[src/rtl/edm_pkg.sv]
// Shared types and constants for the edge-detector memory controller.
package edm_pkg;

    localparam int unsigned ADDR_W = 24;

    localparam logic [1:0] MODE_IDLE  = 2'b00;
    localparam logic [1:0] MODE_FILL  = 2'b01;
    localparam logic [1:0] MODE_WRITE = 2'b10;

    typedef enum logic [2:0] {
        ST_IDLE,
        ST_RD0,
        ST_RD1,
        ST_RD2,
        ST_RDONE,
        ST_WR,
        ST_WDONE
    } edm_state_e;

endpackage

[src/rtl/edm_addr_gen.sv]
// Combinational byte-address generation for window-row reads and result writes.
module edm_addr_gen
    import edm_pkg::*;
(
    input  logic [1:0]        row_i,
    input  logic [ADDR_W-1:0] rd_base_i,
    input  logic [ADDR_W-1:0] wr_base_i,
    input  logic [19:0]       rpixnum_i,
    input  logic [19:0]       wpixnum_i,
    input  logic [11:0]       width_i,
    output logic [ADDR_W-1:0] rd_addr_o,
    output logic [ADDR_W-1:0] wr_addr_o
);

    logic [ADDR_W-1:0] row_off;

    // Sums wrap naturally at 2^24; operands are zero-extended.
    always_comb begin
        row_off = '0;
        case (row_i)
            2'd1:    row_off = {12'b0, width_i};
            2'd2:    row_off = {11'b0, width_i, 1'b0};
            default: row_off = '0;
        endcase
        rd_addr_o = rd_base_i + {4'b0, rpixnum_i} + row_off;
        wr_addr_o = wr_base_i + {4'b0, wpixnum_i};
    end

endmodule

[src/rtl/edm_mem_ctrl.sv]
// Memory controller: fetches a 3x4 pixel window row by row and writes two result pixels.
module edm_mem_ctrl
    import edm_pkg::*;
(
    input  logic                clk,
    input  logic                n_rst,
    input  logic                fill_buff,
    input  logic [1:0]          ED_mode,
    input  logic [19:0]         ED_rpixnum,
    input  logic [19:0]         ED_wpixnum,
    input  logic [15:0]         ED_wdata,
    input  logic [11:0]         image_width,
    input  logic [ADDR_W-1:0]   rd_base,
    input  logic [ADDR_W-1:0]   wr_base,
    output logic [95:0]         ED_rdata,
    output logic                buff_filled,
    output logic                ED_dfb,
    output logic [ADDR_W-1:0]   mem_addr,
    output logic                mem_ren,
    output logic                mem_wen,
    output logic [15:0]         mem_wdata,
    input  logic [31:0]         mem_rdata,
    input  logic                mem_ready
);

    edm_state_e        state_q;
    logic [95:0]       rdata_q;
    logic              buff_filled_q;
    logic              dfb_q;
    logic [ADDR_W-1:0] addr_q;
    logic              ren_q;
    logic              wen_q;
    logic [15:0]       wdata_q;

    logic [1:0]        row_d;
    logic [ADDR_W-1:0] rd_addr_d;
    logic [ADDR_W-1:0] wr_addr_d;

    // Outputs are registered, so the generator is fed the row about to be entered.
    always_comb begin
        row_d = 2'd0;
        case (state_q)
            ST_RD0:  row_d = 2'd1;
            ST_RD1:  row_d = 2'd2;
            default: row_d = 2'd0;
        endcase
    end

    edm_addr_gen u_addr_gen (
        .row_i     (row_d),
        .rd_base_i (rd_base),
        .wr_base_i (wr_base),
        .rpixnum_i (ED_rpixnum),
        .wpixnum_i (ED_wpixnum),
        .width_i   (image_width),
        .rd_addr_o (rd_addr_d),
        .wr_addr_o (wr_addr_d)
    );

    always_ff @(posedge clk or negedge n_rst) begin
        if (!n_rst) begin
            state_q       <= ST_IDLE;
            rdata_q       <= '0;
            buff_filled_q <= 1'b0;
            dfb_q         <= 1'b0;
            addr_q        <= '0;
            ren_q         <= 1'b0;
            wen_q         <= 1'b0;
            wdata_q       <= '0;
        end else begin
            buff_filled_q <= 1'b0;
            dfb_q         <= 1'b0;
            case (state_q)
                ST_IDLE: begin
                    if (fill_buff) begin
                        state_q <= ST_RD0;
                        ren_q   <= 1'b1;
                        addr_q  <= rd_addr_d;
                    end else if (ED_mode == MODE_WRITE) begin
                        state_q <= ST_WR;
                        wen_q   <= 1'b1;
                        addr_q  <= wr_addr_d;
                        wdata_q <= ED_wdata;
                    end
                end
                ST_RD0: begin
                    if (mem_ready) begin
                        rdata_q[31:0] <= mem_rdata;
                        state_q       <= ST_RD1;
                        addr_q        <= rd_addr_d;
                    end
                end
                ST_RD1: begin
                    if (mem_ready) begin
                        rdata_q[63:32] <= mem_rdata;
                        state_q        <= ST_RD2;
                        addr_q         <= rd_addr_d;
                    end
                end
                ST_RD2: begin
                    if (mem_ready) begin
                        rdata_q[95:64] <= mem_rdata;
                        state_q        <= ST_RDONE;
                        ren_q          <= 1'b0;
                        addr_q         <= '0;
                        buff_filled_q  <= 1'b1;
                    end
                end
                ST_RDONE: state_q <= ST_IDLE;
                ST_WR: begin
                    if (mem_ready) begin
                        state_q <= ST_WDONE;
                        wen_q   <= 1'b0;
                        addr_q  <= '0;
                        wdata_q <= '0;
                        dfb_q   <= 1'b1;
                    end
                end
                ST_WDONE: state_q <= ST_IDLE;
                default:  state_q <= ST_IDLE;
            endcase
        end
    end

    assign ED_rdata    = rdata_q;
    assign buff_filled = buff_filled_q;
    assign ED_dfb      = dfb_q;
    assign mem_addr    = addr_q;
    assign mem_ren     = ren_q;
    assign mem_wen     = wen_q;
    assign mem_wdata   = wdata_q;

endmodule

[config.mk]
export PLATFORM = asap7
export DESIGN_NAME = edm_mem_ctrl
export DESIGN_NICKNAME = d
export VERILOG_FILES = /design/src/rtl/edm_pkg.sv /design/src/rtl/edm_addr_gen.sv /design/src/rtl/edm_mem_ctrl.sv
export SDC_FILE = /design/constraint.sdc
export NUM_CORES = 1
export LEC_CHECK = 0
export CAP_MARGIN = 5
export CORE_MARGIN = 1.5
export CORE_UTILIZATION = 40
export CORNER = BC
export CTS_CLUSTER_SIZE = 10
export DETAILED_ROUTE_END_ITERATION = 12
export DONT_BUFFER_PORTS = 1
export GPL_ROUTABILITY_DRIVEN = 0
export PLACE_DENSITY = 0.55
export SLEW_MARGIN = 20
export SYNTH_ARGS = -nofsm -noshare
export SYNTH_HDL_FRONTEND = slang
export SYNTH_SLANG_ARGS = --single-unit
[constraint.sdc]
# times in ps, capacitances in fF
create_clock -name clk -period 780 [get_ports clk]
set_input_delay 78 -clock clk [delete_from_list [all_inputs] [get_ports clk]]
set_output_delay 78 -clock clk [all_outputs]
set_load 0.5 [all_outputs]
== Word level (Yosys, flattened, before mapping) ==
Index checks and enable logic that the tools add are counted.
Word-level totals
  RAM bits: 0
  latch bits: 0
  output and inout port bits: 140
  logic and storage cells: 70
  memory bits (read-only): 0
  input port bits: 154
  memories: 0
  flip-flop bits (word level): 143
Operators by class
  equality and inequality tests: 17
  multiply operators: 0
  mux-type cells: 27
  reduce and logical (&&, ||, !) cells: 13
  add/subtract/negate cells: 3
  bitwise operators: 0
  magnitude comparators: 0
  shift-type cells: 0
  div/mod/pow operators: 0
Operators by type and width (number)
  2-to-1 mux 24 bit: 4
  case mux 24 bit (3 select lines): 1
  adder 24 x 20 -> 24 bit: 2
  2-to-1 mux 16 bit: 3
  case mux 16 bit (2 select lines): 1
  case mux 13 bit (2 select lines): 1
  adder 24 x 13 -> 24 bit: 1
  2-to-1 mux 3 bit: 6
  case mux 3 bit (5 select lines): 1
  inequality test 2 bit (second input constant): 7
  AND reduction 4 bit: 2
  2-to-1 mux 1 bit: 7
  equality test 3 x 2 -> 1 bit (second input constant): 2
  AND reduction 2 bit: 3
  AND reduction 5 bit: 1
  equality test 2 bit (second input constant): 2
  inequality test 2 x 1 -> 1 bit (second input constant): 2
  case mux 1 bit (2 select lines): 2
  case mux 2 bit (2 select lines): 1
  nonzero test 2 bit: 2
  OR reduction 2 bit: 2
  equality test 3 x 1 -> 1 bit (second input constant): 1
  equality test 3 bit (second input constant): 1
  zero test 3 bit: 1
  other kinds (4): 4

== Depth between registers and ports, before layout ==
Gate-level depths: netlist (run 1).
  word-level depth: 7
  gate-level depth with buffers: 18
  mapped depth without buffers: 16

== Modules after synthesis ==
A second synthesis (run 1) with hierarchy kept.
Second synthesis, totals
  cell total of the unflattened synthesis: 1094
  area total of the unflattened synthesis: 146.733 µm²
By module, submodules not included
  edm_mem_ctrl: area each 100.267 µm², cells each 711, seq. area each 54.208 µm², instances 1
  edm_addr_gen: area each 46.466 µm², cells each 383, seq. area each 0.000 µm², instances 1

== Least setup slack after synthesis (run 1) ==
Ideal clock, no wire load.
  path kind: reg-to-reg
  start: register state_q[0]
  end: register addr_q[19] (netlist: mem_addr[19])
  path buffers: 2
  required time: 765.1 ps
  library setup time: 14.9 ps
  clock period less this slack: 442.0 ps
  cell stages (with the launch flop): 18
  arrival time: 427.1 ps
  path slack: 338.0 ps
  cell sequence: DFFASRHQNx1 INVx1 AND3x1 BUFx2 BUFx2 AO32x1 FAx1 NOR2x1 FAx1 MAJx2 OAI21x1 AO31x2 AOI21x1 OA21x2 OA21x2 XNOR2x2 AND3x1 AO221x1
Between the ends
  cells in the longest elaborated chain, start to end: 7
  elaborated cells on any way between the ends: 20
  classes of those cells: add/sub: 1; eq/ne: 9; mux: 5; reduce/logical: 5
RTL lines
  from (decl): line edm_mem_ctrl.sv:26  | edm_state_e state_q;
  from (signal assigned): line edm_mem_ctrl.sv:62  | state_q <= ST_IDLE;
  from (signal assigned): line edm_mem_ctrl.sv:76  | state_q <= ST_RD0;
  from (signal assigned): line edm_mem_ctrl.sv:80  | state_q <= ST_WR;
  equality test 3 x 2 -> 1 bit / equality test 3 x 1 -> 1 bit (equally long branches): line edm_mem_ctrl.sv:42, edm_mem_ctrl.sv:73
  case mux 2 bit (2 select lines): line edm_mem_ctrl.sv:42  | case (state_q)
  equality test 2 bit / equality test 2 x 1 -> 1 bit (equally long branches): line edm_addr_gen.sv:20  | case (row_i)
  case mux 13 bit (2 select lines): line edm_addr_gen.sv:20
  adder 24 x 13 -> 24 bit: line edm_addr_gen.sv:25  | rd_addr_o = rd_base_i + {4'b0, rpixnum_i} + row_off;
  2-to-1 mux 24 bit (on tied branches): line edm_mem_ctrl.sv:75, edm_mem_ctrl.sv:87, edm_mem_ctrl.sv:94
  case mux 24 bit (3 select lines): line edm_mem_ctrl.sv:73  | case (state_q)
  to (signal assigned): line edm_mem_ctrl.sv:78  | addr_q <= rd_addr_d;
  to (signal assigned): line edm_mem_ctrl.sv:82  | addr_q <= wr_addr_d;
  to (signal assigned): line edm_mem_ctrl.sv:90  | addr_q <= rd_addr_d;
  to (decl): line edm_mem_ctrl.sv:30  | logic [ADDR_W-1:0] addr_q;
Parallel ways exist; a longest one is shown, timed or not. The select of a mux whose other input is x is not followed.
A chain may end at the register's enable or synchronous reset.

== Worst setup path in the final report (run 1) ==
  start: register state_q[0]
  end: register addr_q[14] (netlist: mem_addr[14])
Same word-level chain as after synthesis.

==> flow_summary.yaml, run 1 <==
status:
  status: "finished, final reports clean"
routing:
  drtAntennaViolNets: 0
  dr.pass1.iters: 4
  drt-initial-drc-count: 232
  drc: 0
  vias_per_cell: 7.20
  vias: 8920
  wl_per_cell_um: 2.61
  wl_mm: 3.23
finish:
  drive_above_1_share_pct: 28.2
  post-route-util_pct: 44.3
  nNetsFinal: 1263
  areaGrowthSynthToFinish_pct: 9.52
  antennaDiodeCount: 0
synthesis:
  synthCells: 971
  synthArstFlopShare_pct: 100
  ys_seq_area_share_pct: 40.6
  synth_ff_type: "DFFASRHQNx1"
  ys_ff_latch: 143
  synth_area_um2: 134
  synth.distinct_cells: 36
  postSynthAreaPerCell_um2: 0.138
  yosys_warnings: 1
clock_network:
  clock_latency_ps: 63
  post-cts-setup-buffer-count: 0
  cts.sink_count: 143
  clk_pin_slew_worst_paths_ps: 14
  cts_root_buffer: "BUFx4"
  clockBufferDepth: 2
  tritoncts: "built"
  htree_levels: 4
  cts-buffers-inserted: 17
power_and_ir_drop:
  p_per_area_nw_per_um2: 11000
  max-vdd-ir-drop_uv: 2370
  power_leakage_nw: 75.6
timing:
  relSlewSlack_pct: 18.5
  max_freq_mhz: 2000
  fin_crit_sh_pct: 64.0
  finalSetupTns_ps: 0
  worstMarginPinSlew_ps: 261
  fin_crit_ps: 499
  rsz0062_at_grt: "no"
  final-hold-violation-count: 0
  slew_violations: 0
  clock_skew_ps: 4.57
  setup_viol: 0
min_path:
  hp-class: "in -> async"
global_route:
  grt_pass1_wl_mm: 4.82
  grt_max_degree: 140
  first_global_vias: 7937
  grt_use_total_pct: 8.49
  globalRouteOverflowTotal: 0
floorplanning:
  core_area_um2: 330
  dieArea_um2: 452
  row_count: 67
  die_w_um: 21.3
  initial_utilization_pct: 40.4
  die_y_um: 21.3
  pin_count: 294
placement:
  io_buffer_count: 0
  dp_hpwl_mm: 2.51
worst_setup_path:
  critPathRequiredTime_ps: 827
  worstSetupPathType: "reg -> reg"
  start_kind: "flop"
  end_kind: "flop"
  cp.arrival_ps: 546
  cp_max_fo: 27
job:
  cap_violations: 0
==> per-layer routing <==
layer  global-route usage, %  routed length (um)
M3                      15.4                1400
M2                      18.0                1160
M5                      3.13                 198
M4                      5.60                 464
M7                         0                   0
M6                         0                   0
==> power breakdown <==
group	internal [W]	switching [W]	total, W
Sequential	0.000472	0.0000681	0.000540
Combinational	0.000428	0.000387	0.000815
Clock	0.000142	0.000118	0.000261
Total	0.00104	0.000574	0.00162
==> Yosys cell counts, drive strengths merged, types with 15 or more instances <==
| cell | count | area, um^2 |
|---|---|---|
| XNOR2 | 36 | 5.80 |
| AND3 | 46 | 4.02 |
| INV | 173 | 7.57 |
| DFFASRHQN | 143 | 54.2 |
| XOR2 | 50 | 8.05 |
| AO221 | 25 | 3.66 |
| OR2 | 20 | 1.78 |
| OAI21 | 24 | 2.80 |
| OA21 | 51 | 5.21 |
| AO32 | 15 | 1.75 |
| NOR2 | 38 | 3.32 |
| NAND2 | 22 | 1.92 |
| MAJ | 31 | 4.07 |
| FA | 16 | 3.27 |
| BUF | 43 | 3.13 |
| AND2 | 71 | 6.21 |
| AO21 | 116 | 10.1 |
==> layout make-up <==
| class | count | area (um^2) |
|---|---|---|
| Sequential cell | 143 | 54.2 |
| Timing Repair Buffer | 4 | 0.539 |
| Multi-Input combinational cell | 611 | 68.6 |
| Fill cell | 1727 | 184 |
| Tap cell | 134 | 3.91 |
| Clock inverter | 11 | 1.43 |
| Inverter | 173 | 7.57 |
| Clock buffer | 20 | 3.75 |
| Tie cell | 143 | 6.25 |
==> placed cells by master (no fill, tap or decap), drive strengths merged <==
cell and n:
OR4 2, MAJ 31, OA22 2, AO221 25, DFFASRHQN 143, FA 16
OA21 51, AND4 5, AO32 15, TIEHI 143, BUF 24, OR2 20
AO21 116, AO31 5, AOI21 10, OA31 2, NOR3 1, OR3 12
NAND3 1, AO211 1, AND3 46, NAND2 22, XNOR2 36, OA211 6
CKINVDC 2, NOR2 38, AND2 71, INV 182, OA222 2, OA33 1
OAI21 24, XOR2 50
==> critical path, stage by stage (launching register included) <==
cell         delay [ps]
DFFASRHQNx1          58
INVx1                23
AND3x1               78
AO32x1               40
FAx1                 76
OA211x2              41
AO21x1               21
OR4x1                33
AO31x2               18
AND2x2               16
OA21x2               17
XNOR2x2              20
AO221x1              20
OA21x2               16
==> timing repair <==
action,4_1_cts,5_1_grt
hold endpoints to repair,5,0
gates resized for setup,0,0
hold buffers,1,0
==> cell families after synthesis <==
logic type / Yosys count / synth area share [%]
buffers and inverters: 216 / 8.01
xor gates and xnor gates: 86 / 10.4
DFF: 143 / 40.6
and+or+nand+nor: 218 / 14.5
other: 1 / 0.0328
AOI/OAI and AO/OA: 260 / 21.0
adders and majority gates: 47 / 5.49
==> metrics by stage <==
stage                     hold slack (ps)  cells  power, W  worst slack, ps  cell area, um^2
after global routing                 3.20   1239   0.00168              260              146
after detailed placement             38.4   1205   0.00137              283              141
after CTS                           0.828   1237   0.00163              278              146
final                                5.30   1239   0.00162              281              146
after global placement               38.2   1205   0.00137              289              141
after floorplan                      37.1   1113   0.00128              338              140
==> flip-flops by register name, indices dropped and copies added, names as in the netlist <==
signal / flops
ED_dfb: 1
ED_rdata: 96
buff_filled: 1
mem_addr: 24
mem_ren: 1
mem_wdata: 16
mem_wen: 1
state_q: 3
==> worst paths after layout <==
path / start / to / slack, ps / cells past startpoint
min in group clk: mem_rdata[26] / ED_rdata[90]$_DFFE_PN0P_ / 13 / 1
hold reg to reg: mem_wen$_DFFE_PN0P_ / mem_wen$_DFFE_PN0P_ / 38 / 1
hold / removal: n_rst / ED_rdata[5]$_DFFE_PN0P_ / 5 / 0
max in group asynchronous: n_rst / mem_wdata[5]$_DFFE_PN0P_ / 716 / 0
setup / recovery: state_q[0]$_DFFE_PN0P_ / mem_addr[14]$_DFFE_PN0P_ / 281 / 13
setup reg to reg: state_q[0]$_DFFE_PN0P_ / mem_addr[14]$_DFFE_PN0P_ / 281 / 13
Power figures use the tool's default switching activity.
==> inputs of run 2 (changes only) <==
--- a/config.mk
+++ b/config.mk
@@ -13,7 +13,7 @@
 export DETAILED_ROUTE_END_ITERATION = 12
 export DONT_BUFFER_PORTS = 1
 export GPL_ROUTABILITY_DRIVEN = 0
-export PLACE_DENSITY = 0.55
+export PLACE_DENSITY = 0.57
 export SLEW_MARGIN = 20
 export SYNTH_ARGS = -nofsm -noshare
 export SYNTH_HDL_FRONTEND = slang
==> constraint.sdc (replaced) <==
# times in ps, capacitances in fF
create_clock -name clk -period 452 [get_ports clk]
set_input_delay 45.2 -clock clk [delete_from_list [all_inputs] [get_ports clk]]
set_output_delay 45.2 -clock clk [all_outputs]
set_load 0.5 [all_outputs]
==> flow_summary.yaml, run 2 (synthesized netlist as in run 1, its figures left out) <==
status:
  status: "finished, final reports clean"
power_and_ir_drop:
  p_per_area_nw_per_um2: 19000
  total_power_w: 0.00296
  max-vdd-ir-drop_uv: 4670
  power_leakage_nw: 80.7
routing:
  m2_length_mm: 1.14
  drc: 0
  drt-initial-drc-count: 189
  wl_m4_um: 459
  vias_per_cell: 6.96
  dr.pass1.iters: 4
  drtAntennaViolNets: 0
  wl_mm: 3.28
  wl_m3_mm: 1.51
  wl_per_cell_um: 2.42
  vias: 9444
global_route:
  grt_pass1_wl_mm: 4.94
  grt_use_total_pct: 8.64
  globalRouteOverflowTotal: 0
  first_global_vias: 8726
  grt_max_degree: 144
finish:
  nNetsFinal: 1379
  areaGrowthSynthToFinish_pct: 16.3
  largest_reg_flops: 96
  nFillCells: 1769
  antennaDiodeCount: 0
  layout_common_cells: "173 x INVx1, 143 x DFFASRHQNx1, 143 x TIEHIx1"
  mostFrequentLayoutCell: "INVx1"
  drive_above_1_share_pct: 35.1
worst_setup_path:
  end_kind: "flop"
  worstSetupPathType: "reg -> reg"
  start_kind: "flop"
  cp.arrival_ps: 476
  crit_start: "state_q[0]$_DFFE_PN0P_"
  cp_common_cell: "OA21x2"
  critPathRequiredTime_ps: 499
  cp_max_fo: 12
  r2r_start: "state_q[0]$_DFFE_PN0P_"
  cp_slowest_stage_delay_ps: 76
  slowest_stage: "FAx1"
  crit_path_cell_trace: "INVx1 -> AND3x1 -> AO32x1 -> FAx1 -> OA211x2 -> AO21x1 -> OR4x1 -> AO31x2 -> AND2x2 -> OA21x2 -> XNOR2x2 -> AO221x1 -> OA21x2"
floorplanning:
  row_count: 67
  core_area_um2: 330
  die_y_um: 21.3
  initial_utilization_pct: 40.4
  pin_count: 294
  dieArea_um2: 452
  die_w_um: 21.3
clock_network:
  cts.sink_count: 143
  tritoncts: "built"
  clk_pin_slew_worst_paths_ps: 13
  cts-buffers-inserted: 17
  htree_levels: 4
  clockBufferDepth: 2
  cts_root_buffer: "BUFx4"
  post-cts-setup-buffer-count: 0
  clock_latency_ps: 62
timing:
  clock_skew_ps: 3.43
  relSlewSlack_pct: 36.9
  setup_ws_ps: 23.2
  rsz0062_at_grt: "no"
  slew_violations: 0
  max_freq_mhz: 2330
  fin_crit_ps: 429
  finalSetupTns_ps: 0
  setup_viol: 0
  fin_crit_sh_pct: 94.9
  whs_ps: 2.13
  worstMarginPinSlew_ps: 202
  final-hold-violation-count: 0
placement:
  place_ws_ps: 29.5
  dp_hpwl_mm: 2.54
  io_buffer_count: 0
job:
  cap_violations: 0
min_path:
  hp-class: "in -> async"
run 2: cell count changes in the layout (fill, tap and decap cells not counted):
| cell | change |
|---|---|
| BUFx2 | +106 |
| BUFx3 | +8 |
| INVx3 | -3 |
| BUFx8 | +2 |
| INVx4 | +2 |
| BUFx12 | -1 |
| BUFx6f | +1 |
| CKINVDCx5p33 | +1 |
| CKINVDCx6p67 | -1 |
| CKINVDCx8 | +1 |
| INVx5 | +1 |
run 2: stage by stage:
stage	cell area (um^2)	std cells	utilization, %
2_1_floorplan	140	1113	-
3_3_place_gp	142	1215	42.9
3_5_place_dp	142	1215	42.9
4_1_cts	155	1354	47.0
5_1_grt	155	1356	47.0
6_report	155	1356	47.0
run 2: power by group:
part           switching (W)  internal [W]  leakage (nW)  total, W
Combinational       0.000722      0.000838          59.7   0.00156
Clock               0.000214      0.000256          4.58  0.000470
Sequential          0.000111      0.000814          16.4  0.000925
Total                0.00105       0.00191          80.7   0.00296
run 2: cell type report:
cell class / count / area (um^2) / share of cell area, %
clock buffer: 20 / 3.85 / 2.48
tap: 134 / 3.91 / 2.52
sequential: 143 / 54.2 / 34.9
multi-input combinational: 611 / 68.6 / 44.2
clock inverter: 12 / 1.78 / 1.15
inverter: 173 / 7.57 / 4.87
timing repair buffer: 120 / 9.13 / 5.88
tie: 143 / 6.25 / 4.03
run 2: timing repair:
action / in CTS / in global routing
endpoints found under the hold margin: 259 / 2
hold buffers: 107 / 2
setup endpoints to repair: 0 / 0
run 2: critical path, delay by kind of cell (launching register included):
kind / cells / cell delay [ps]
buffers and inverters: 1 / 17
flip-flops: 1 / 43
adder cells (fa/ha/maj): 1 / 76
AO/OA/AOI/OAI: 7 / 164
XOR/XNOR: 1 / 19
AND/OR/NAND/NOR: 3 / 90
run 2: layer usage:
layer / part of all wire, % / GRT usage, % / up-vias
M7: 0 / 0 / -
M6: 0 / 0 / 0
M5: 5.4 / 2.82 / 0
M4: 14 / 5.54 / 177
M3: 46 / 16.7 / 641
M2: 35 / 17.5 / 5154
M1: - / - / 3472
run 2: worst paths after layout:
path / end / slack [ps] / depth (start not counted)
max: mem_addr[14]$_DFFE_PN0P_ / 23 / 13
min: ED_rdata[38]$_DFFE_PN0P_ / 2 / 2
max reg2reg: mem_addr[14]$_DFFE_PN0P_ / 23 / 13
min reg2reg: mem_wen$_DFFE_PN0P_ / 39 / 1
max in group asynchronous: mem_addr[8]$_DFFE_PN0P_ / 385 / 2
min in group clk: ED_rdata[29]$_DFFE_PN0P_ / 4 / 3
